### config.mk
export PLATFORM = asap7
export DESIGN_NAME = cpu_program_sequencer_flat
export DESIGN_NICKNAME = d
export VERILOG_FILES = /design/src/rtl/cpu_program_sequencer_if.sv /design/src/rtl/cpu_program_sequencer.sv /design/src/flat_wrapper.sv
export SDC_FILE = /design/constraint.sdc
export NUM_CORES = 1
export LEC_CHECK = 0
export BUFFER_PORTS_ARGS = -buffer_cell BUFx2_ASAP7_75t_R
export CORE_MARGIN = 1.5
export CORE_UTILIZATION = 50
export CORNER = TC
export DETAILED_ROUTE_END_ITERATION = 8
export PLACE_DENSITY = 0.71
export SKIP_LAST_GASP = 1
export SLEW_MARGIN = 0
export SYNTH_ARGS = -nofsm -noshare
export SYNTH_HDL_FRONTEND = slang
export SYNTH_SLANG_ARGS = --single-unit
### constraint.sdc
# times in ps, capacitances in fF
create_clock -name clk -period 360 [get_ports clk]
set_clock_uncertainty 10 [all_clocks]
set_input_delay 54 -clock clk [delete_from_list [all_inputs] [get_ports clk]]
set_output_delay 54 -clock clk [all_outputs]
set_load 1 [all_outputs]
### src/rtl/cpu_program_sequencer_if.sv
// Bus bundle between the program sequencer and its neighbours: the
// valid/ready load channel feeding instruction words in, and the
// instruction bus driven toward the accumulator CPU core.
interface cpu_program_sequencer_if;
  logic        load_valid;
  logic        load_ready;
  logic [11:0] load_word;
  logic [3:0]  cpu_opcode;
  logic [3:0]  cpu_data;
  logic [3:0]  cpu_addr;
  logic        cpu_we;

  // Producer of load words / consumer of the CPU instruction bus.
  modport master (
    output load_valid, load_word,
    input  load_ready, cpu_opcode, cpu_data, cpu_addr, cpu_we
  );

  // The sequencer itself.
  modport slave (
    input  load_valid, load_word,
    output load_ready, cpu_opcode, cpu_data, cpu_addr, cpu_we
  );
endinterface

### src/rtl/cpu_program_sequencer.sv
// Program sequencer for the 4-bit accumulator CPU core.
// Buffers up to DEPTH 12-bit instruction words ({opcode,data,addr}) and,
// on start, issues them in order, holding each for HOLD cycles followed by
// one NOP gap cycle. A HALT opcode (4'hF) or the end of the program ends
// the run in DONE.
// Optional feature macro: CPU_SEQ_LOOP_EN -- when defined, end of program
// or HALT wraps back to slot 0 and the run continues until stop.
module cpu_program_sequencer #(
  parameter int DEPTH = 16,
  parameter int HOLD  = 3,
  parameter int PC_W  = 4
) (
  input  logic                   clk,
  input  logic                   rst,
  cpu_program_sequencer_if.slave bus,
  input  logic                   start,
  input  logic                   stop,
  input  logic                   clear,
  output logic                   issue_strobe,
  output logic [PC_W-1:0]        pc,
  output logic [PC_W:0]          prog_len,
  output logic                   busy,
  output logic                   done
);
  localparam int         CNT_W    = $clog2(HOLD);
  localparam logic [3:0] OP_NOP   = 4'hF;
  localparam logic [3:0] OP_STORE = 4'h2;

  typedef enum logic [1:0] {ST_IDLE, ST_HOLD, ST_GAP, ST_DONE} state_t;

  state_t            state_q, state_d;
  logic [PC_W-1:0]   pc_q, pc_d;
  logic [PC_W:0]     len_q, len_d;
  logic [CNT_W-1:0]  cnt_q, cnt_d;
  logic [3:0]        op_q, op_d, data_q, data_d, addr_q, addr_d;
  logic              we_q, we_d, strobe_q, strobe_d, busy_q, busy_d, done_q, done_d;

  logic [11:0]       mem_q [DEPTH];

  logic              load_ready_w, load_fire;
  logic [PC_W:0]     pc_inc;
  logic [PC_W-1:0]   fetch_pc, issue_pc;
  logic              fetch_end, fetch_halt, do_fetch, go_idle, issue_en;
  logic [11:0]       fetch_word, issue_word;

  // Load handshake: only accept words while not running and not full.
  always_comb begin
    load_ready_w = ((state_q == ST_IDLE) || (state_q == ST_DONE)) &&
                   (len_q < (PC_W+1)'(DEPTH));
    load_fire    = bus.load_valid && load_ready_w;
  end

  // Program buffer; contents are deliberately left unreset.
  always_ff @(posedge clk) begin
    if (load_fire) mem_q[len_q[PC_W-1:0]] <= bus.load_word;
  end

  // Fetch address/word: slot 0 on start, pc+1 out of GAP. A word being
  // loaded in the start cycle is forwarded so it can be issued at once.
  always_comb begin
    pc_inc = {1'b0, pc_q} + (PC_W+1)'(1);
    if (state_q == ST_GAP) begin
      fetch_pc  = pc_inc[PC_W-1:0];
      fetch_end = (pc_inc == len_q);
    end else begin
      fetch_pc  = '0;
      fetch_end = 1'b0;
    end
    fetch_word = (load_fire && (fetch_pc == len_q[PC_W-1:0])) ? bus.load_word
                                                              : mem_q[fetch_pc];
    fetch_halt = (fetch_word[11:8] == OP_NOP);
  end

  // Next-state and next-output computation for the sequencing FSM.
  always_comb begin
    state_d    = state_q;
    pc_d       = pc_q;
    len_d      = len_q;
    cnt_d      = cnt_q;
    op_d       = op_q;
    data_d     = data_q;
    addr_d     = addr_q;
    we_d       = we_q;
    strobe_d   = 1'b0;
    busy_d     = busy_q;
    done_d     = done_q;
    do_fetch   = 1'b0;
    go_idle    = 1'b0;
    issue_en   = 1'b0;
    issue_pc   = fetch_pc;
    issue_word = fetch_word;

    unique case (state_q)
      ST_IDLE, ST_DONE: begin
        if (clear) begin
          state_d = ST_IDLE;
          pc_d    = '0;
          len_d   = '0;
          done_d  = 1'b0;
        end else begin
          if (load_fire) begin
            len_d   = len_q + (PC_W+1)'(1);
            state_d = ST_IDLE;
            done_d  = 1'b0;
          end
          if (start && !stop && (len_d != '0)) do_fetch = 1'b1;
        end
      end
      ST_HOLD: begin
        if (stop) begin
          go_idle = 1'b1;
        end else if (cnt_q == CNT_W'(HOLD-1)) begin
          state_d = ST_GAP;
          op_d    = OP_NOP;
          we_d    = 1'b0;
        end else begin
          cnt_d = cnt_q + CNT_W'(1);
        end
      end
      ST_GAP: begin
        if (stop) go_idle = 1'b1;
        else      do_fetch = 1'b1;
      end
      default: go_idle = 1'b1;
    endcase

    if (do_fetch) begin
      if (!(fetch_end || fetch_halt)) begin
        issue_en = 1'b1;
      end else begin
`ifdef CPU_SEQ_LOOP_EN
        // Wrap to slot 0; a HALT there leaves nothing runnable, so park.
        pc_d = '0;
        if (mem_q[0][11:8] != OP_NOP) begin
          issue_en   = 1'b1;
          issue_pc   = '0;
          issue_word = mem_q[0];
        end else begin
          go_idle = 1'b1;
        end
`else
        state_d = ST_DONE;
        pc_d    = fetch_pc;
        op_d    = OP_NOP;
        data_d  = '0;
        addr_d  = '0;
        we_d    = 1'b0;
        busy_d  = 1'b0;
        done_d  = 1'b1;
`endif
      end
    end

    if (go_idle) begin
      state_d = ST_IDLE;
      op_d    = OP_NOP;
      data_d  = '0;
      addr_d  = '0;
      we_d    = 1'b0;
      busy_d  = 1'b0;
      done_d  = 1'b0;
    end

    if (issue_en) begin
      state_d  = ST_HOLD;
      pc_d     = issue_pc;
      op_d     = issue_word[11:8];
      data_d   = issue_word[7:4];
      addr_d   = issue_word[3:0];
      we_d     = (issue_word[11:8] == OP_STORE);
      strobe_d = 1'b1;
      cnt_d    = '0;
      busy_d   = 1'b1;
      done_d   = 1'b0;
    end
  end

  // State and registered outputs; reset drives the CPU bus to NOP at once.
  always_ff @(posedge clk or posedge rst) begin
    if (rst) begin
      state_q  <= ST_IDLE;
      pc_q     <= '0;
      len_q    <= '0;
      cnt_q    <= '0;
      op_q     <= OP_NOP;
      data_q   <= '0;
      addr_q   <= '0;
      we_q     <= 1'b0;
      strobe_q <= 1'b0;
      busy_q   <= 1'b0;
      done_q   <= 1'b0;
    end else begin
      state_q  <= state_d;
      pc_q     <= pc_d;
      len_q    <= len_d;
      cnt_q    <= cnt_d;
      op_q     <= op_d;
      data_q   <= data_d;
      addr_q   <= addr_d;
      we_q     <= we_d;
      strobe_q <= strobe_d;
      busy_q   <= busy_d;
      done_q   <= done_d;
    end
  end

  assign bus.load_ready = load_ready_w;
  assign bus.cpu_opcode = op_q;
  assign bus.cpu_data   = data_q;
  assign bus.cpu_addr   = addr_q;
  assign bus.cpu_we     = we_q;
  assign issue_strobe   = strobe_q;
  assign pc             = pc_q;
  assign prog_len       = len_q;
  assign busy           = busy_q;
  assign done           = done_q;
endmodule

### src/flat_wrapper.sv
// flat-port wrapper written by rule: the top's interface ports become plain ports
module cpu_program_sequencer_flat 
#(
  parameter int DEPTH = 16,
  parameter int HOLD  = 3,
  parameter int PC_W  = 4
)
  (clk, rst, start, stop, clear, issue_strobe, pc, prog_len, busy, done, bus_load_valid, bus_load_word, bus_load_ready, bus_cpu_opcode, bus_cpu_data, bus_cpu_addr, bus_cpu_we);
  cpu_program_sequencer_if bus_i ();
  input  logic clk;
  input  logic rst;
  input  logic start;
  input  logic stop;
  input  logic clear;
  output logic issue_strobe;
  output logic [PC_W-1:0] pc;
  output logic [PC_W:0] prog_len;
  output logic busy;
  output logic done;
  input wire logic [$bits(bus_i.load_valid)-1:0] bus_load_valid;
  input wire logic [$bits(bus_i.load_word)-1:0] bus_load_word;
  output wire logic [$bits(bus_i.load_ready)-1:0] bus_load_ready;
  output wire logic [$bits(bus_i.cpu_opcode)-1:0] bus_cpu_opcode;
  output wire logic [$bits(bus_i.cpu_data)-1:0] bus_cpu_data;
  output wire logic [$bits(bus_i.cpu_addr)-1:0] bus_cpu_addr;
  output wire logic [$bits(bus_i.cpu_we)-1:0] bus_cpu_we;
  assign bus_i.load_valid = bus_load_valid;
  assign bus_i.load_word = bus_load_word;
  assign bus_load_ready = bus_i.load_ready;
  assign bus_cpu_opcode = bus_i.cpu_opcode;
  assign bus_cpu_data = bus_i.cpu_data;
  assign bus_cpu_addr = bus_i.cpu_addr;
  assign bus_cpu_we = bus_i.cpu_we;
  cpu_program_sequencer #(.DEPTH(DEPTH), .HOLD(HOLD), .PC_W(PC_W)) u_core (.clk(clk), .rst(rst), .bus(bus_i), .start(start), .stop(stop), .clear(clear), .issue_strobe(issue_strobe), .pc(pc), .prog_len(prog_len), .busy(busy), .done(done));
endmodule
======== Word level (Yosys, flattened, before mapping) ========
Memory sizes are Yosys's and may differ from the RTL's.
Cells that the tools add are included.
word-level totals
  register bits ........................... 29
  memory bits (writable) .................. 192
  input port bits ......................... 18
  word-level logic and storage cells ...... 109
  memories kept ........................... 1
memories
  name          words  width  rd ports  clocked after memory_dff  wr ports  RTL line                     source
  u_core.mem_q  16     12     1         0                         1         cpu_program_sequencer.sv:38  logic [11:0] mem_q [DEPTH];
operators by class
  add/sub/neg operators ................... 3
  order comparisons ....................... 1
  equal/unequal tests ..................... 10
  multiplexer cells ....................... 66
  reduce and logical (&&, ||, !) cells .... 17
operator list
  kind                                                                      number
  4-bit two-way mux                                                         18
  1-bit two-way mux                                                         29
  2-bit two-way mux                                                         12
  5-bit two-way mux                                                         4
  12-bit two-way mux                                                        1
  2-bit == test (second input constant)                                     3
  3-bit nonzero test                                                        2
  4-bit by 1-bit adder with 5-bit output (second input constant)            1
  5-bit by 1-bit adder with 5-bit output (second input constant)            1
  5-bit == test                                                             1
  1-bit logical AND                                                         5
  5-bit < comparator (second input constant)                                1
  5-bit nonzero test                                                        1
  4-bit by 2-bit == test with 1-bit output (second input constant)          1
  4-bit == test                                                             1
  4-bit == test (second input constant)                                     1
  2-bit by 1-bit inequality test with 1-bit output (second input constant)  2
  2-bit one-hot mux with 2 select lines                                     1
  2-bit OR reduction                                                        2
  3-bit AND reduction                                                       1
  2-bit by 1-bit adder with 2-bit output (second input constant)            1
  2-bit by 1-bit == test with 1-bit output (second input constant)          1
  2-bit logical NOT                                                         1
  1-bit logical OR                                                          2
  4 further kinds                                                           4

======== Longest topological paths before layout ========
Gate-level depths: netlist of run 1.
  depth after elaboration ................. 15
  gate-level depth with buffers ........... 12

======== Worst setup path after synthesis of run 1 ========
No wires, ideal clock.
  path type ............................... register to register
  from .................................... register u_core.state_q[1]
  to ...................................... register u_core.addr_q[0] (netlist: u_core.bus.cpu_addr[0])
  setup time .............................. 25.6 ps
  arrival ................................. 360.8 ps
  required time ........................... 324.4 ps
  slack ................................... -36.5 ps
  cell stages (with the launch flop) ...... 11
  period minus slack after synthesis ...... 396.5 ps
  path through ............................ DFFASRHQNx1 INVx1 AND4x1 BUFx3 BUFx2 OA211x2 OAI22x1 OA221x2 AO21x2 BUFx12f OAI22x1
on the way
  word-level cells in the longest chain between the ends .. 15
  elaborated cells between the ends (all ways) .. 33
ends and longest elaborated chain
  item                                                RTL line                                                  source
  start, declared                                     cpu_program_sequencer.sv:31                               state_t state_q, state_d;
  start signal, assigned                              cpu_program_sequencer.sv:193                              state_q <= state_d;
  2-bit == test or 2-bit logical NOT (tied branches)  cpu_program_sequencer.sv:48, cpu_program_sequencer.sv:93
  1-bit logical OR                                    cpu_program_sequencer.sv:48                               load_ready_w = ((state_q == ST_IDLE) || (state_q == ST_DONE)) &&
  1-bit logical AND                                   cpu_program_sequencer.sv:48
  1-bit logical AND                                   cpu_program_sequencer.sv:50                               load_fire = bus.load_valid && load_ready_w;
  5-bit two-way mux                                   cpu_program_sequencer.sv:101                              if (load_fire) begin
  5-bit two-way mux                                   cpu_program_sequencer.sv:95                               if (clear) begin
  5-bit two-way mux                                   cpu_program_sequencer.sv:93                               unique case (state_q)
  5-bit nonzero test                                  cpu_program_sequencer.sv:106                              if (start && !stop && (len_d != '0)) do_fetch = 1'b1;
  1-bit logical AND                                   cpu_program_sequencer.sv:106
  1-bit two-way mux                                   cpu_program_sequencer.sv:106
  1-bit two-way mux                                   cpu_program_sequencer.sv:95
  1-bit one-hot mux with 2 select lines               cpu_program_sequencer.sv:93
  1-bit two-way mux                                   cpu_program_sequencer.sv:127                              if (do_fetch) begin
  3-bit nonzero test (no line)                        --
  2-bit AND reduction (no line)                       --
  end signal, assigned                                cpu_program_sequencer.sv:199                              addr_q <= addr_d;
  end, declared                                       cpu_program_sequencer.sv:35                               logic [3:0] op_q, op_d, data_q, data_d, addr_q, addr_d;
Several ways; a longest one is shown, not always the timed one. The select of a mux whose other input is x is not followed.
A chain may end at the register's enable or synchronous reset.

======== Final worst setup path of run 1 ========
  from .................................... register u_core.pc_q[1] (netlist: u_core.pc[1])
  to ...................................... register u_core.data_q[1] (netlist: u_core.bus.cpu_data[1])
on the way
  word-level cells in the longest chain between the ends .. 11
  elaborated cells between the ends (all ways) .. 16
ends and longest elaborated chain
  item                                                                         RTL line                      source
  start, declared                                                              cpu_program_sequencer.sv:32   logic [PC_W-1:0] pc_q, pc_d;
  start signal, assigned                                                       cpu_program_sequencer.sv:194  pc_q <= pc_d;
  4-bit by 1-bit adder with 5-bit output (*)                                   cpu_program_sequencer.sv:61   pc_inc = {1'b0, pc_q} + (PC_W+1)'(1);
  parallel branches: the longest is 10 deep, another holds memory 16 x 12 bit  --
  end signal, assigned                                                         cpu_program_sequencer.sv:198  data_q <= data_d;
  end, declared                                                                cpu_program_sequencer.sv:35
Every way passes the cells marked *.

==> implementation parameters, run 1 <==
Parameter                              Value

Power
  Worst IR Drop VDD    3860 µV
  Total Power    2670 µW
  Power per standard cell area    14800 nW/µm²
  Proportion of power drawn by the clock network    20.8%
  Switching Fraction    32.1%
  Share of power burned in combinational logic    39.4%
  Sequential Power Share    39.9%
  Cell Int Power    1820 µW
  Static leakage    0.183 µW
  Sw Pwr    857 µW

Critical path
  Sequence of cells on the critical path    BUFx3, XOR2x2, AND3x4, AO221x1, AOI22x1, AO221x1, OA221x2, AO21x2, BUFx6f, OAI22x1
  Worst EP required    428 ps
  Worst R2R Start    u_core.pc[1]
  Buffers and inverters on the worst path    2
  Setup crit start kind    flop
  Worst setup EP type    flop
  Cell with the biggest individual delay on the critical path    DFFASRHQNx1_ASAP7_75t_R
  Data arrival time at the worst-slack endpoint    471 ps
  Max incr delay on CP    71 ps
  Largest fanout of any net on the critical path    17
  Family with the most delay on the worst path    compound AO/OA/AOI/OAI gates
  Critical path startpoint    u_core.pc[1]
  Most frequent CP cell    AO221x1_ASAP7_75t_R
  Critical path class    flop to flop

Synthesis
  Fraction of the mapped netlist area in compound gates    28.6%
  Synthesized cell area    156 µm²
  Yosys Warn Count    1
  Flop and latch count out of synthesis    221
  Ranking of synthesized cells by area    DFFHQNx1_ASAP7_75t_R, AO21x1_ASAP7_75t_R, NOR2x1_ASAP7_75t_R
  Per-instance average area after synthesis    0.133 µm²
  Largest family of logic cells by synthesized area    compound AO/OA/AOI/OAI gates
  Post-synthesis share of cell area spent on and, or, nand and nor gates    21.3%
  Sequential share of the synthesized area    42.9%
  Post-synthesis share of cell area spent on xor and xnor gates    0.617%
  Arithmetic-cell share of the synthesized area counting full adders, half adders and majority gates    0%
  Count of cell types in the netlist    41
  Number of instances in the synthesized netlist    1170
  Area fraction of the dominant cell type after synthesis    35.9%
  Yosys top cell by area    DFFHQNx1_ASAP7_75t_R

Clocking
  Clock sinks    221
  Depth of the CTS H-tree    1
  Clk Latency, worst-skew pair    102 ps
  Cts bufs inserted    27
  Clock root buffer    BUFx4_ASAP7_75t_R
  CTS tree    built
  Clock transition at path regs    16 ps
  Buffer depth of the longest clock path    3

Route
  Final routed DRC violation total    0
  Total Wirelength    3.57 mm
  Routed vias    11500
  Routed WL per cell    2.42 µm
  First drt pass iteration count    4
  DRC marker count from the first detailed-route iteration    261
  Ratio of routed vias to standard cells    7.76
  Post-route ant nets    0

Place
  Placement-stage cell area    170 µm²
  Gp weighted congestion    0.596
  HPWL after detailed placement    2.43 mm
  Number of I/O port buffers    43

STA
  Number of slew-limit violations in the final report    0
  Total Negative Setup Slacks    -584 ps
  Period utilization    112%
  Minimum clock period after layout    403 ps
  Highest clock rate    2480 MHz
  Worst slew pin tran    147 ps
  Final Hold Vio Count    0
  Headroom to the max-slew limit    54.0%
  RSZ-0062 raised after global routing    yes
  Smallest setup slack after layout    -42.8 ps
  Number of endpoints failing setup at the final stage    21

Global route
  Number of global-route vias before repair    9979
  First-pass GRT wire length    5.39 mm
  Global routing usage summed across all routing layers    9.53%
  Overflow left after global routing    0
  Pin count of the biggest net entering global routing    45

Final layout
  Ant diodes    0
  Syn-to-layout area delta    15.7%
  Commonest non-fill, non-tap cell in the layout    AO21x1_ASAP7_75t_R
  Final non-filler cell area    181 µm²
  Layout net count    1352
  Highest-count cells in the layout ignoring fill and taps    AO21x1_ASAP7_75t_R, DFFHQNx1_ASAP7_75t_R, NOR2x1_ASAP7_75t_R
  Fraction of layout cells with a size suffix above 1    34.0%

Min path
  Startpoint of the most critical hold path    bus_load_word[0]
  Min-Delay Path Class    input pin to flop

Die
  Standard-cell row count    64
  Starting Density    51.3%
  I/O pin count    44
  Area inside the core boundary    304 µm²
  Die area    427 µm²
  Horizontal die dimension    20.7 µm
  Die span in y    20.7 µm

Flow run
  Max cap viols    0

Outcome
  Violations in the final reports    negative setup slack
  Run status    complete, but fails checks
Yosys cell counts:
cell and n:
OA21x2_ASAP7_75t_R 67, AND2x2_ASAP7_75t_R 75, DFFHQNx1_ASAP7_75t_R 192, XOR2x2_ASAP7_75t_R 3, AO221x1_ASAP7_75t_R 46, NOR3x1_ASAP7_75t_R 2
NAND2x2_ASAP7_75t_R 1, OAI21x1_ASAP7_75t_R 21, BUFx2_ASAP7_75t_R 97, BUFx3_ASAP7_75t_R 2, OAI22x1_ASAP7_75t_R 9, AND5x2_ASAP7_75t_R 1
OR3x1_ASAP7_75t_R 16, OA33x2_ASAP7_75t_R 1, AND4x1_ASAP7_75t_R 26, AND4x2_ASAP7_75t_R 1, XNOR2x2_ASAP7_75t_R 3, BUFx12f_ASAP7_75t_R 1
AOI22x1_ASAP7_75t_R 4, OR2x2_ASAP7_75t_R 13, NAND2x1_ASAP7_75t_R 45, AOI221x1_ASAP7_75t_R 2, AO21x1_ASAP7_75t_R 231, AND3x1_ASAP7_75t_R 16
INVx2_ASAP7_75t_R 1, OA211x2_ASAP7_75t_R 19, OA31x2_ASAP7_75t_R 2, NOR2x1_ASAP7_75t_R 164, TIEHIx1_ASAP7_75t_R 1, AO21x2_ASAP7_75t_R 1
DFFASRHQNx1_ASAP7_75t_R 29, OR4x1_ASAP7_75t_R 6, NAND3x1_ASAP7_75t_R 1, AND3x4_ASAP7_75t_R 1, AO32x1_ASAP7_75t_R 11, INVx1_ASAP7_75t_R 41
BUFx6f_ASAP7_75t_R 5, AOI211x1_ASAP7_75t_R 6, OA221x2_ASAP7_75t_R 1, AOI21x1_ASAP7_75t_R 5, AO22x1_ASAP7_75t_R 1
metal layers:
layer	share of wire (%)	routed length, µm	GRT usage, %
M7	0	0	0
M6	0	0	0
M5	1.9	67	1.62
M4	11	389	1.98
M3	47	1690	18.4
M2	40	1420	24.4
power by group through the flow:
stage          sequential (µW)  clock, µW  combinational, µW
2_1_floorplan             1070          0                757
3_3_place_gp              1090          0                995
3_5_place_dp              1080          0               1000
4_1_cts                   1060        557               1030
5_1_grt                   1070        585               1100
6_report                  1070        555               1050
worst register-to-register path, stage by stage, from the launching register on:
cell and delay (ps):
DFFASRHQNx1_ASAP7_75t_R 71, BUFx3_ASAP7_75t_R 28, XOR2x2_ASAP7_75t_R 39, AND3x4_ASAP7_75t_R 43
AO221x1_ASAP7_75t_R 35, AOI22x1_ASAP7_75t_R 15, AO221x1_ASAP7_75t_R 37, OA221x2_ASAP7_75t_R 29
AO21x2_ASAP7_75t_R 30, BUFx6f_ASAP7_75t_R 26, OAI22x1_ASAP7_75t_R 19
cells by family after synthesis:
family,count (synthesis)
simple gates,368
flops,221
buf+inv,147
xor+xnor,6
compound gates,427
other cells,1
timing repair:
item                                    in CTS  in global routing
endpoints found under the hold margin      175                  2
hold buffers                                16                  2
cloned                                       0                  6
endpoints found under the setup margin     157                167
gates resized for setup                     14                 33
pin swaps                                    4                  7
setup buffers                                5                  3
metrics by stage:
step	utilization, %	hold slack, ps	worst slack, ps	cells
floorplan	-	39.9	-24.9	1198
global placement	55.9	40.8	-44.8	1401
detailed placement	55.9	41.0	-49.4	1401
CTS	58.5	1.57	-37.1	1465
global route	59.4	4.02	-49.6	1476
finish	59.4	9.22	-42.8	1476
area by class of cell:
type	instances	area, µm²
flip-flops and latches	221	67.0
fillers	1575	124
clock inverters	1	0.117
multi-input cells	801	80.3
repair buffers	212	20.4
well taps	128	3.73
tie cells	29	1.27
clock buffers	42	5.93
inverters	42	1.90
state kept, by name (all words and copies together), names as in the netlist:
name / cells
u_core.cnt_q: 2
u_core.state_q: 2
u_core.done: 1
u_core.bus.cpu_we: 1
u_core.prog_len: 5
u_core.mem_q: 192
u_core.issue_strobe: 1
u_core.bus.cpu_data: 4
u_core.busy: 1
u_core.bus.cpu_addr: 4
u_core.pc: 4
u_core.bus.cpu_opcode: 4
path summary, 6_finish.rpt:
kind | depth (start not counted) | endpoint | slack (ps)
worst max register to register | 10 | u_core.bus.cpu_data[1] | -43
max in group asynchronous | 5 | u_core.pc[1] | 236
worst max-delay path | 10 | u_core.bus.cpu_data[1] | -43
worst min-delay path | 3 | u_core.mem_q[5][0] | 9
worst min register to register | 1 | u_core.mem_q[0][6] | 41
min in group asynchronous | 4 | u_core.bus.cpu_addr[0] | 9
Power figures use the tool's default switching activity.
==> run 2, diff against run 1 <==
--- a/config.mk
+++ b/config.mk
@@ -5,8 +5,8 @@
 export SDC_FILE = /design/constraint.sdc
 export NUM_CORES = 1
 export LEC_CHECK = 0
+export ABC_AREA = 1
 export BUFFER_PORTS_ARGS = -buffer_cell BUFx2_ASAP7_75t_R
-export CORE_MARGIN = 1.5
 export CORE_UTILIZATION = 50
 export CORNER = TC
 export DETAILED_ROUTE_END_ITERATION = 8
==> run 2 against run 1 <==
The flow still finishes with violations (negative setup slack); via count is 1.7% lower; sequential share of layout area is 0.57 points lower; synthesized cell count is 7.8% higher.
==> implementation parameters, run 2 <==
Parameter                              Value

Die
  Die span in y    20.0 µm (was 20.7 µm)
  Horizontal die dimension    20.0 µm (was 20.7 µm)
  Die area    401 µm² (was 427 µm²)
  Area inside the core boundary    320 µm² (was 304 µm²)
  Starting Density    50.6% (was 51.3%)
  I/O pin count    44 (unchanged)
  Standard-cell row count    66 (was 64)

Clocking
  CTS tree    built (unchanged)
  Clock transition at path regs    16 ps (about the same)
  Clock sinks    221 (unchanged)
  Cts bufs inserted    26 (was 27)
  Depth of the CTS H-tree    1 (unchanged)
  Clock root buffer    BUFx4_ASAP7_75t_R (unchanged)
  Clk Latency, worst-skew pair    102 ps (about the same)
  Buffer depth of the longest clock path    3 (unchanged)

STA
  Smallest setup slack after layout    -28.5 ps (was -42.8 ps)
  Number of endpoints failing setup at the final stage    25 (was 21)
  Period utilization    108% (was 112%)
  Headroom to the max-slew limit    66.7% (was 54.0%)
  Final Hold Vio Count    0 (unchanged)
  Total Negative Setup Slacks    -510 ps (was -584 ps)
  Minimum clock period after layout    388 ps (was 403 ps)
  RSZ-0062 raised after global routing    yes (unchanged)
  Number of slew-limit violations in the final report    0 (unchanged)
  Highest clock rate    2570 MHz (was 2480 MHz)
  Worst slew pin tran    106 ps (was 147 ps)

Final layout
  Layout net count    1412 (was 1352)
  Final standard cell count with taps included and fillers excluded    1542 (was 1476)
  Syn-to-layout area delta    13.0% (was 15.7%)
  Area used by multi-input combinational logic    84.2 µm² (was 80.3 µm²)
  Highest-count cells in the layout ignoring fill and taps    AO21x1_ASAP7_75t_R, NOR2x1_ASAP7_75t_R, DFFHQNx1_ASAP7_75t_R (was AO21x1_ASAP7_75t_R, DFFHQNx1_ASAP7_75t_R, NOR2x1_ASAP7_75t_R)
  Fraction of layout cells with a size suffix above 1    21.5% (was 34.0%)
  Ant diodes    0 (unchanged)
  Commonest non-fill, non-tap cell in the layout    AO21x1_ASAP7_75t_R (unchanged)
  Final non-filler cell area    183 µm² (was 181 µm²)
  Fill cell instance count of the final layout    1684 (was 1575)
  Max FFs per register    192 (unchanged)
  Sequential standard cell area    67.0 µm² (unchanged)

Route
  Ratio of routed vias to standard cells    7.30 (was 7.76)
  DRC marker count from the first detailed-route iteration    252 (was 261)
  Final routed DRC violation total    0 (unchanged)
  Routed WL per cell    2.22 µm (was 2.42 µm)
  Routed vias    11300 (was 11500)
  First drt pass iteration count    4 (unchanged)
  Total Wirelength    3.42 mm (was 3.57 mm)
  Post-route ant nets    0 (unchanged)

Flow run
  Max cap viols    0 (unchanged)

Critical path
  Data arrival time at the worst-slack endpoint    457 ps (was 471 ps)
  Destination of the worst register-to-register timing path    u_core.bus.cpu_data[3] (was u_core.bus.cpu_data[1])
  Worst setup EP type    flop (unchanged)
  Worst R2R Start    u_core.state_q[1] (was u_core.pc[1])
  R2r setup slk    -28 ps (was -43 ps)
  Sequence of cells on the critical path    BUFx6f, NOR2x2, BUFx3, BUFx3, AND2x4, INVx2, OAI21x1, AOI21x1, INVx1, NAND2x1, OAI21x1, BUFx6f, OAI21x1 (was BUFx3, XOR2x2, AND3x4, AO221x1, AOI22x1, AO221x1, OA221x2, AO21x2, BUFx6f, OAI22x1)
  Critical path class    flop to flop (unchanged)
  Depth of the most critical reg-to-reg path    13 (was 10)
  Most frequent CP cell    OAI21x1_ASAP7_75t_R (was AO221x1_ASAP7_75t_R)
  Worst EP required    429 ps (was 428 ps)
  Buffers and inverters on the worst path    6 (was 2)
  Largest fanout of any net on the critical path    9 (was 17)
  Cell with the biggest individual delay on the critical path    DFFASRHQNx1_ASAP7_75t_R (unchanged)
  Max incr delay on CP    73 ps (was 71 ps)
  Worst Setup EP    u_core.bus.cpu_data[3] (was u_core.bus.cpu_data[1])
  Family with the most delay on the worst path    buffers and inverters (was compound AO/OA/AOI/OAI gates)
  Critical path startpoint    u_core.state_q[1] (was u_core.pc[1])
  Setup crit start kind    flop (unchanged)
  Critical Path Stages    13 (was 10)

Global route
  Global routing usage summed across all routing layers    10.0% (was 9.53%)
  Pin count of the biggest net entering global routing    41 (was 45)
  Overflow left after global routing    0 (unchanged)
  First-pass GRT wire length    5.25 mm (was 5.39 mm)
  Number of global-route vias before repair    9993 (was 9979)

Synthesis
  Most used flip-flop cell after synthesis    DFFHQNx1_ASAP7_75t_R (unchanged)
  Yosys top cell by area    DFFHQNx1_ASAP7_75t_R (unchanged)
  Count of cell types in the netlist    37 (was 41)
  Flop and latch count out of synthesis    221 (unchanged)
  Most common cell in the synthesized netlist    AO21x1_ASAP7_75t_R (unchanged)
  Ranking of synthesized cells by area    DFFHQNx1_ASAP7_75t_R, AO21x1_ASAP7_75t_R, NOR2x1_ASAP7_75t_R (unchanged)
  Yosys Warn Count    1 (unchanged)
  Synthesized cell area    162 µm² (was 156 µm²)
  Sequential share of the synthesized area    41.3% (was 42.9%)
  Number of instances in the synthesized netlist    1261 (was 1170)
  Per-instance average area after synthesis    0.129 µm² (was 0.133 µm²)
  Largest family of logic cells by synthesized area    compound AO/OA/AOI/OAI gates (unchanged)
  Fraction of the mapped netlist area in compound gates    27.4% (was 28.6%)
  Arithmetic-cell share of the synthesized area counting full adders, half adders and majority gates    0% (unchanged)
  Async S/R FF share, synth    13.1% (unchanged)
  Area fraction of the dominant cell type after synthesis    34.5% (was 35.9%)
  Synth top cells by count    AO21x1_ASAP7_75t_R, NOR2x1_ASAP7_75t_R, DFFHQNx1_ASAP7_75t_R (was AO21x1_ASAP7_75t_R, DFFHQNx1_ASAP7_75t_R, NOR2x1_ASAP7_75t_R)
  Post-synthesis share of cell area spent on and, or, nand and nor gates    23.0% (was 21.3%)
  Post-synthesis share of cell area spent on xor and xnor gates    1.29% (was 0.617%)

Power
  Worst IR Drop VDD    4120 µV (was 3860 µV)
  Static leakage    0.176 µW (was 0.183 µW)
  Power per standard cell area    15100 nW/µm² (was 14800 nW/µm²)

Place
  Gp weighted congestion    0.590 (was 0.596)
  Post-placement cell count    1470 (was 1401)
  Placement-stage cell area    174 µm² (was 170 µm²)
  HPWL after detailed placement    2.29 mm (was 2.43 mm)
  Pre-CTS setup slack    -26.3 ps (was -49.4 ps)
  Number of I/O port buffers    43 (unchanged)

Outcome
  Run status    complete, but fails checks (unchanged)
  Violations in the final reports    negative setup slack (unchanged)

Min path
  Min-Delay Path Class    input pin to flop (unchanged)
run 2: cell types whose count changed after synthesis, sizes merged, moves of 9 or more:
cell	previous run	this run
NOR2	164	241
AOI21	5	66
AO21	232	290
AND2	75	21
OA21	67	17
AO221	46	0
NAND2	46	82
OAI21	21	48
AND4	27	3
INV	42	66
AND3	17	38
OA211	19	0
OR2	13	1
OAI22	9	0
run 2: how the worst min path moves through the flow:
stage | from | end | depth (start not counted)
3_3_place_gp | u_core.mem_q[0][9] | u_core.mem_q[0][9] | 1
3_5_place_dp | u_core.mem_q[0][9] | u_core.mem_q[0][9] | 1
4_1_cts | bus_load_valid | u_core.prog_len[0] | 4
6_report | bus_load_word[7] | u_core.mem_q[4][7] | 3
5_1_grt | bus_load_word[7] | u_core.mem_q[4][7] | 3
2_1_floorplan | u_core.mem_q[0][9] | u_core.mem_q[0][9] | 1
run 2: layout make-up:
class                           instances  area share [%]
Inverter                               66            1.65
Multi-Input combinational cell        870            45.9
Clock buffer                           43            3.36
Sequential cell                       221            36.5
Clock inverter                          1          0.0398
Timing Repair Buffer                  180            9.69
Tap cell                              132            2.10
Tie cell                               29           0.692
run 2: metal layers:
metal / wire, µm / up-vias / global-route usage [%]
M7: 0 / - / 0
M6: 0 / 0 / 0
M5: 54 / 0 / 1.52
M3: 1580 / 622 / 19.7
M1: - / 4411 / -
M4: 369 / 51 / 2.00
M2: 1420 / 6169 / 25.6
run 2: power by group:
group | internal (µW) | leakage (µW) | switching, µW | total, µW
Combinational | 533 | 0.122 | 579 | 1110
Sequential | 991 | 0.0462 | 104 | 1090
Clock | 317 | 0.00814 | 252 | 569
Total | 1840 | 0.176 | 935 | 2770
run 2: cell families (layout without fill, tap and decap cells):
group           after synthesis  count (layout)
compound gates              449             449
simple gates                407             408
flops                       221             221
buf+inv                     170             290
xor+xnor                     13              13
other cells                   1              29
run 2: what timing repair did:
action	CTS	global route
endpoints found under the setup margin	24	60
endpoints found under the hold margin	200	1
gates resized for setup	10	12
pin swaps	13	5
hold buffers	17	1
setup buffers	5	2
gates cloned	1	2
run 2: stage by stage:
stage | power (µW) | hold slack (ps) | utilization (%)
global route | 2860 | 2.03 | 57.2
floorplan | 1970 | 39.9 | -
CTS | 2770 | 0.191 | 56.9
global placement | 2190 | 41.4 | 54.3
finish | 2770 | 5.72 | 57.2
detailed placement | 2190 | 41.0 | 54.3
run 2: worst register-to-register path, delay by kind of cell, from the launching register on:
family | cells | stage delay [ps]
flops | 1 | 73
buf+inv | 6 | 144
compound gates | 4 | 74
simple gates | 3 | 66
==> run 3, diff against run 2 <==
--- a/config.mk
+++ b/config.mk
@@ -6,11 +6,12 @@
 export NUM_CORES = 1
 export LEC_CHECK = 0
 export ABC_AREA = 1
-export BUFFER_PORTS_ARGS = -buffer_cell BUFx2_ASAP7_75t_R
+export BUFFER_PORTS_ARGS = -buffer_cell BUFx3_ASAP7_75t_R
 export CORE_UTILIZATION = 50
 export CORNER = TC
+export CTS_BUF_LIST = BUFx8_ASAP7_75t_R
 export DETAILED_ROUTE_END_ITERATION = 8
-export PLACE_DENSITY = 0.71
+export PLACE_DENSITY = 0.69
 export SKIP_LAST_GASP = 1
 export SLEW_MARGIN = 0
 export SYNTH_ARGS = -nofsm -noshare
==> constraint.sdc (replaced) <==
# times in ps, capacitances in fF
create_clock -name clk -period 380 [get_ports clk]
set_clock_uncertainty 10 [all_clocks]
set_input_delay 57 -clock clk [delete_from_list [all_inputs] [get_ports clk]]
set_output_delay 57 -clock clk [all_outputs]
set_load 1 [all_outputs]
==> run 3 against run 2 <==
The run still ends with negative setup slack unresolved; register-to-register slack improved by 21 ps; sequential power fell by 5%; via count is 0.60% higher; cell count down 1.2%; combinational power about the same; power down 4.6%; count of clock-buffer cells in the layout is 14 lower; die area did not move; clock power is 9.3% lower; fmax increased by 0.20%; worst setup slack improved by 21 ps; global-route usage grew 0.58 points; highest routed layer unchanged.
==> implementation parameters, run 3 (synthesized netlist as in run 2, its figures left out) <==
Parameter                              Value

Global route
  Pin count of the biggest net entering global routing    41 (unchanged)
  Overflow left after global routing    0 (unchanged)
  Number of global-route vias before repair    10200 (was 9993)
  First-pass GRT wire length    5.52 mm (was 5.25 mm)
  Global routing usage summed across all routing layers    10.6% (was 10.0%)

Final layout
  Ant diodes    0 (unchanged)
  Commonest non-fill, non-tap cell in the layout    AO21x1_ASAP7_75t_R (unchanged)
  Fraction of layout cells with a size suffix above 1    19.9% (was 21.5%)
  Syn-to-layout area delta    12.8% (was 13.0%)
  Final standard cell count with taps included and fillers excluded    1524 (was 1542)
  Highest-count cells in the layout ignoring fill and taps    AO21x1_ASAP7_75t_R, NOR2x1_ASAP7_75t_R, DFFHQNx1_ASAP7_75t_R (unchanged)
  Layout net count    1394 (was 1412)
  Area used by multi-input combinational logic    84.3 µm² (was 84.2 µm²)
  Max FFs per register    192 (unchanged)
  Fill cell instance count of the final layout    1656 (was 1684)
  Sequential standard cell area    67.0 µm² (unchanged)

Die
  Die span in y    20.0 µm (unchanged)
  Starting Density    50.6% (unchanged)
  Horizontal die dimension    20.0 µm (unchanged)
  Die area    401 µm² (unchanged)
  I/O pin count    44 (unchanged)
  Standard-cell row count    66 (unchanged)
  Area inside the core boundary    320 µm² (unchanged)

Min path
  Min-Delay Path Class    input pin to flop (unchanged)

Outcome
  Run status    complete, but fails checks (unchanged)
  Violations in the final reports    negative setup slack (unchanged)

Critical path
  Max incr delay on CP    76 ps (was 73 ps)
  Sequence of cells on the critical path    BUFx3, NOR2x2, NAND2x2, BUFx6f, OAI21x1, AOI21x1, NOR2x1, AOI21x1, AOI21x1, INVx1, NAND2x1, OAI21x1, BUFx3, OAI21x1 (was BUFx6f, NOR2x2, BUFx3, BUFx3, AND2x4, INVx2, OAI21x1, AOI21x1, INVx1, NAND2x1, OAI21x1, BUFx6f, OAI21x1)
  Worst EP required    435 ps (was 429 ps)
  Critical path class    flop to flop (unchanged)
  Worst setup EP type    flop (unchanged)
  Largest fanout of any net on the critical path    8 (was 9)
  Data arrival time at the worst-slack endpoint    442 ps (was 457 ps)
  Buffers and inverters on the worst path    4 (was 6)
  Setup crit start kind    flop (unchanged)
  Family with the most delay on the worst path    buffers and inverters (unchanged)
  Cell with the biggest individual delay on the critical path    DFFASRHQNx1_ASAP7_75t_R (unchanged)

Route
  DRC marker count from the first detailed-route iteration    219 (was 252)
  First drt pass iteration count    4 (unchanged)
  Ratio of routed vias to standard cells    7.43 (was 7.30)
  Routed WL per cell    2.32 µm (was 2.22 µm)
  Post-route ant nets    0 (unchanged)
  Final routed DRC violation total    0 (unchanged)
  Routed vias    11300 (about the same)
  Total Wirelength    3.54 mm (was 3.42 mm)

Place
  Post-placement cell count    1442 (was 1470)
  Gp weighted congestion    0.603 (was 0.590)
  HPWL after detailed placement    2.24 mm (was 2.29 mm)
  Number of I/O port buffers    43 (unchanged)
  Pre-CTS setup slack    -11.1 ps (was -26.3 ps)

Power
  Static leakage    0.177 µW (was 0.176 µW)
  Power per standard cell area    14500 nW/µm² (was 15100 nW/µm²)
  Total Power    2650 µW (was 2770 µW)
  Worst IR Drop VDD    3630 µV (was 4120 µV)

Clocking
  Cts bufs inserted    27 (was 26)
  Depth of the CTS H-tree    1 (unchanged)
  CTS tree    built (unchanged)
  Clock root buffer    BUFx8_ASAP7_75t_R (was BUFx4_ASAP7_75t_R)
  Buffer depth of the longest clock path    3 (unchanged)
  Clock sinks    221 (unchanged)
  Clk Latency, worst-skew pair    87 ps (was 102 ps)
  Clock transition at path regs    16 ps (about the same)

STA
  Number of endpoints failing setup at the final stage    16 (was 25)
  Worst slew pin tran    87.5 ps (was 106 ps)
  Final Hold Vio Count    0 (unchanged)
  RSZ-0062 raised after global routing    yes (unchanged)
  Headroom to the max-slew limit    72.7% (was 66.7%)
  Minimum clock period after layout    388 ps (about the same)
  Highest clock rate    2580 MHz (was 2570 MHz)
  Period utilization    102% (was 108%)
  Number of slew-limit violations in the final report    0 (unchanged)
  Smallest setup slack after layout    -7.73 ps (was -28.5 ps)

Flow run
  Max cap viols    0 (unchanged)
==> run 3: worst register-to-register path, stage delays in order, from the launching register on <==
cell and delay [ps]:
DFFASRHQNx1_ASAP7_75t_R 76, BUFx3_ASAP7_75t_R 31, NOR2x2_ASAP7_75t_R 29, NAND2x2_ASAP7_75t_R 19
BUFx6f_ASAP7_75t_R 26, OAI21x1_ASAP7_75t_R 17, AOI21x1_ASAP7_75t_R 14, NOR2x1_ASAP7_75t_R 17
AOI21x1_ASAP7_75t_R 13, AOI21x1_ASAP7_75t_R 18, INVx1_ASAP7_75t_R 15, NAND2x1_ASAP7_75t_R 17
OAI21x1_ASAP7_75t_R 19, BUFx3_ASAP7_75t_R 31, OAI21x1_ASAP7_75t_R 14
==> run 3: layer usage <==
metal / track usage (%) / wire [µm]
M3: 20.6 / 1650
M7: 0 / 0
M5: 1.40 / 50
M6: 0 / 0
M4: 2.61 / 374
M2: 27.1 / 1460
==> run 3: final cells by class <==
type | instances | share of cell area, %
Multi-Input combinational cell | 869 | 46.1
Sequential cell | 221 | 36.6
Timing Repair Buffer | 162 | 9.56
Clock buffer | 29 | 2.77
Tap cell | 132 | 2.10
Inverter | 66 | 1.74
Tie cell | 29 | 0.693
Clock inverter | 16 | 0.478
==> run 3: path summary, 6_finish.rpt <==
path / cells after the start / endpoint / slack (ps) / startpoint
max: 14 / u_core.bus.cpu_addr[2] / -8 / u_core.state_q[1]
min: 2 / u_core.mem_q[3][10] / 3 / bus_load_word[10]
max reg2reg: 14 / u_core.bus.cpu_addr[2] / -8 / u_core.state_q[1]
min reg2reg: 1 / u_core.mem_q[0][9] / 43 / u_core.mem_q[0][9]
max in group asynchronous: 5 / u_core.bus.cpu_addr[1] / 259 / rst
min in group asynchronous: 4 / u_core.bus.cpu_we / 11 / rst
==> run 3: stage by stage <==
stage          util [%]  hold WS [ps]  TNS, ps  instance area (µm²)
2_1_floorplan         -          39.9        0                  163
3_3_place_gp       53.7          41.7    -65.7                  172
3_5_place_dp       53.7          42.9     -159                  172
4_1_cts            56.7         0.158    -3.09                  182
5_1_grt            57.1         0.249     -266                  183
6_report           57.1          2.79    -65.9                  183
==> run 3: report_power, final <==
group | switching, µW | internal, µW
combinational | 560 | 527
sequential | 104 | 939
clock | 249 | 268
total | 913 | 1730
==> run 3: repair_timing <==
| item | in CTS | in global routing |
|---|---|---|
| gates resized for setup | 20 | 11 |
| pin swaps | 23 | 18 |
| gates cloned | 4 | 0 |
| setup buffers | 15 | 8 |
| endpoints found under the setup margin | 23 | 24 |
| hold endpoints to repair | 48 | 7 |
| hold buffers | 9 | 1 |
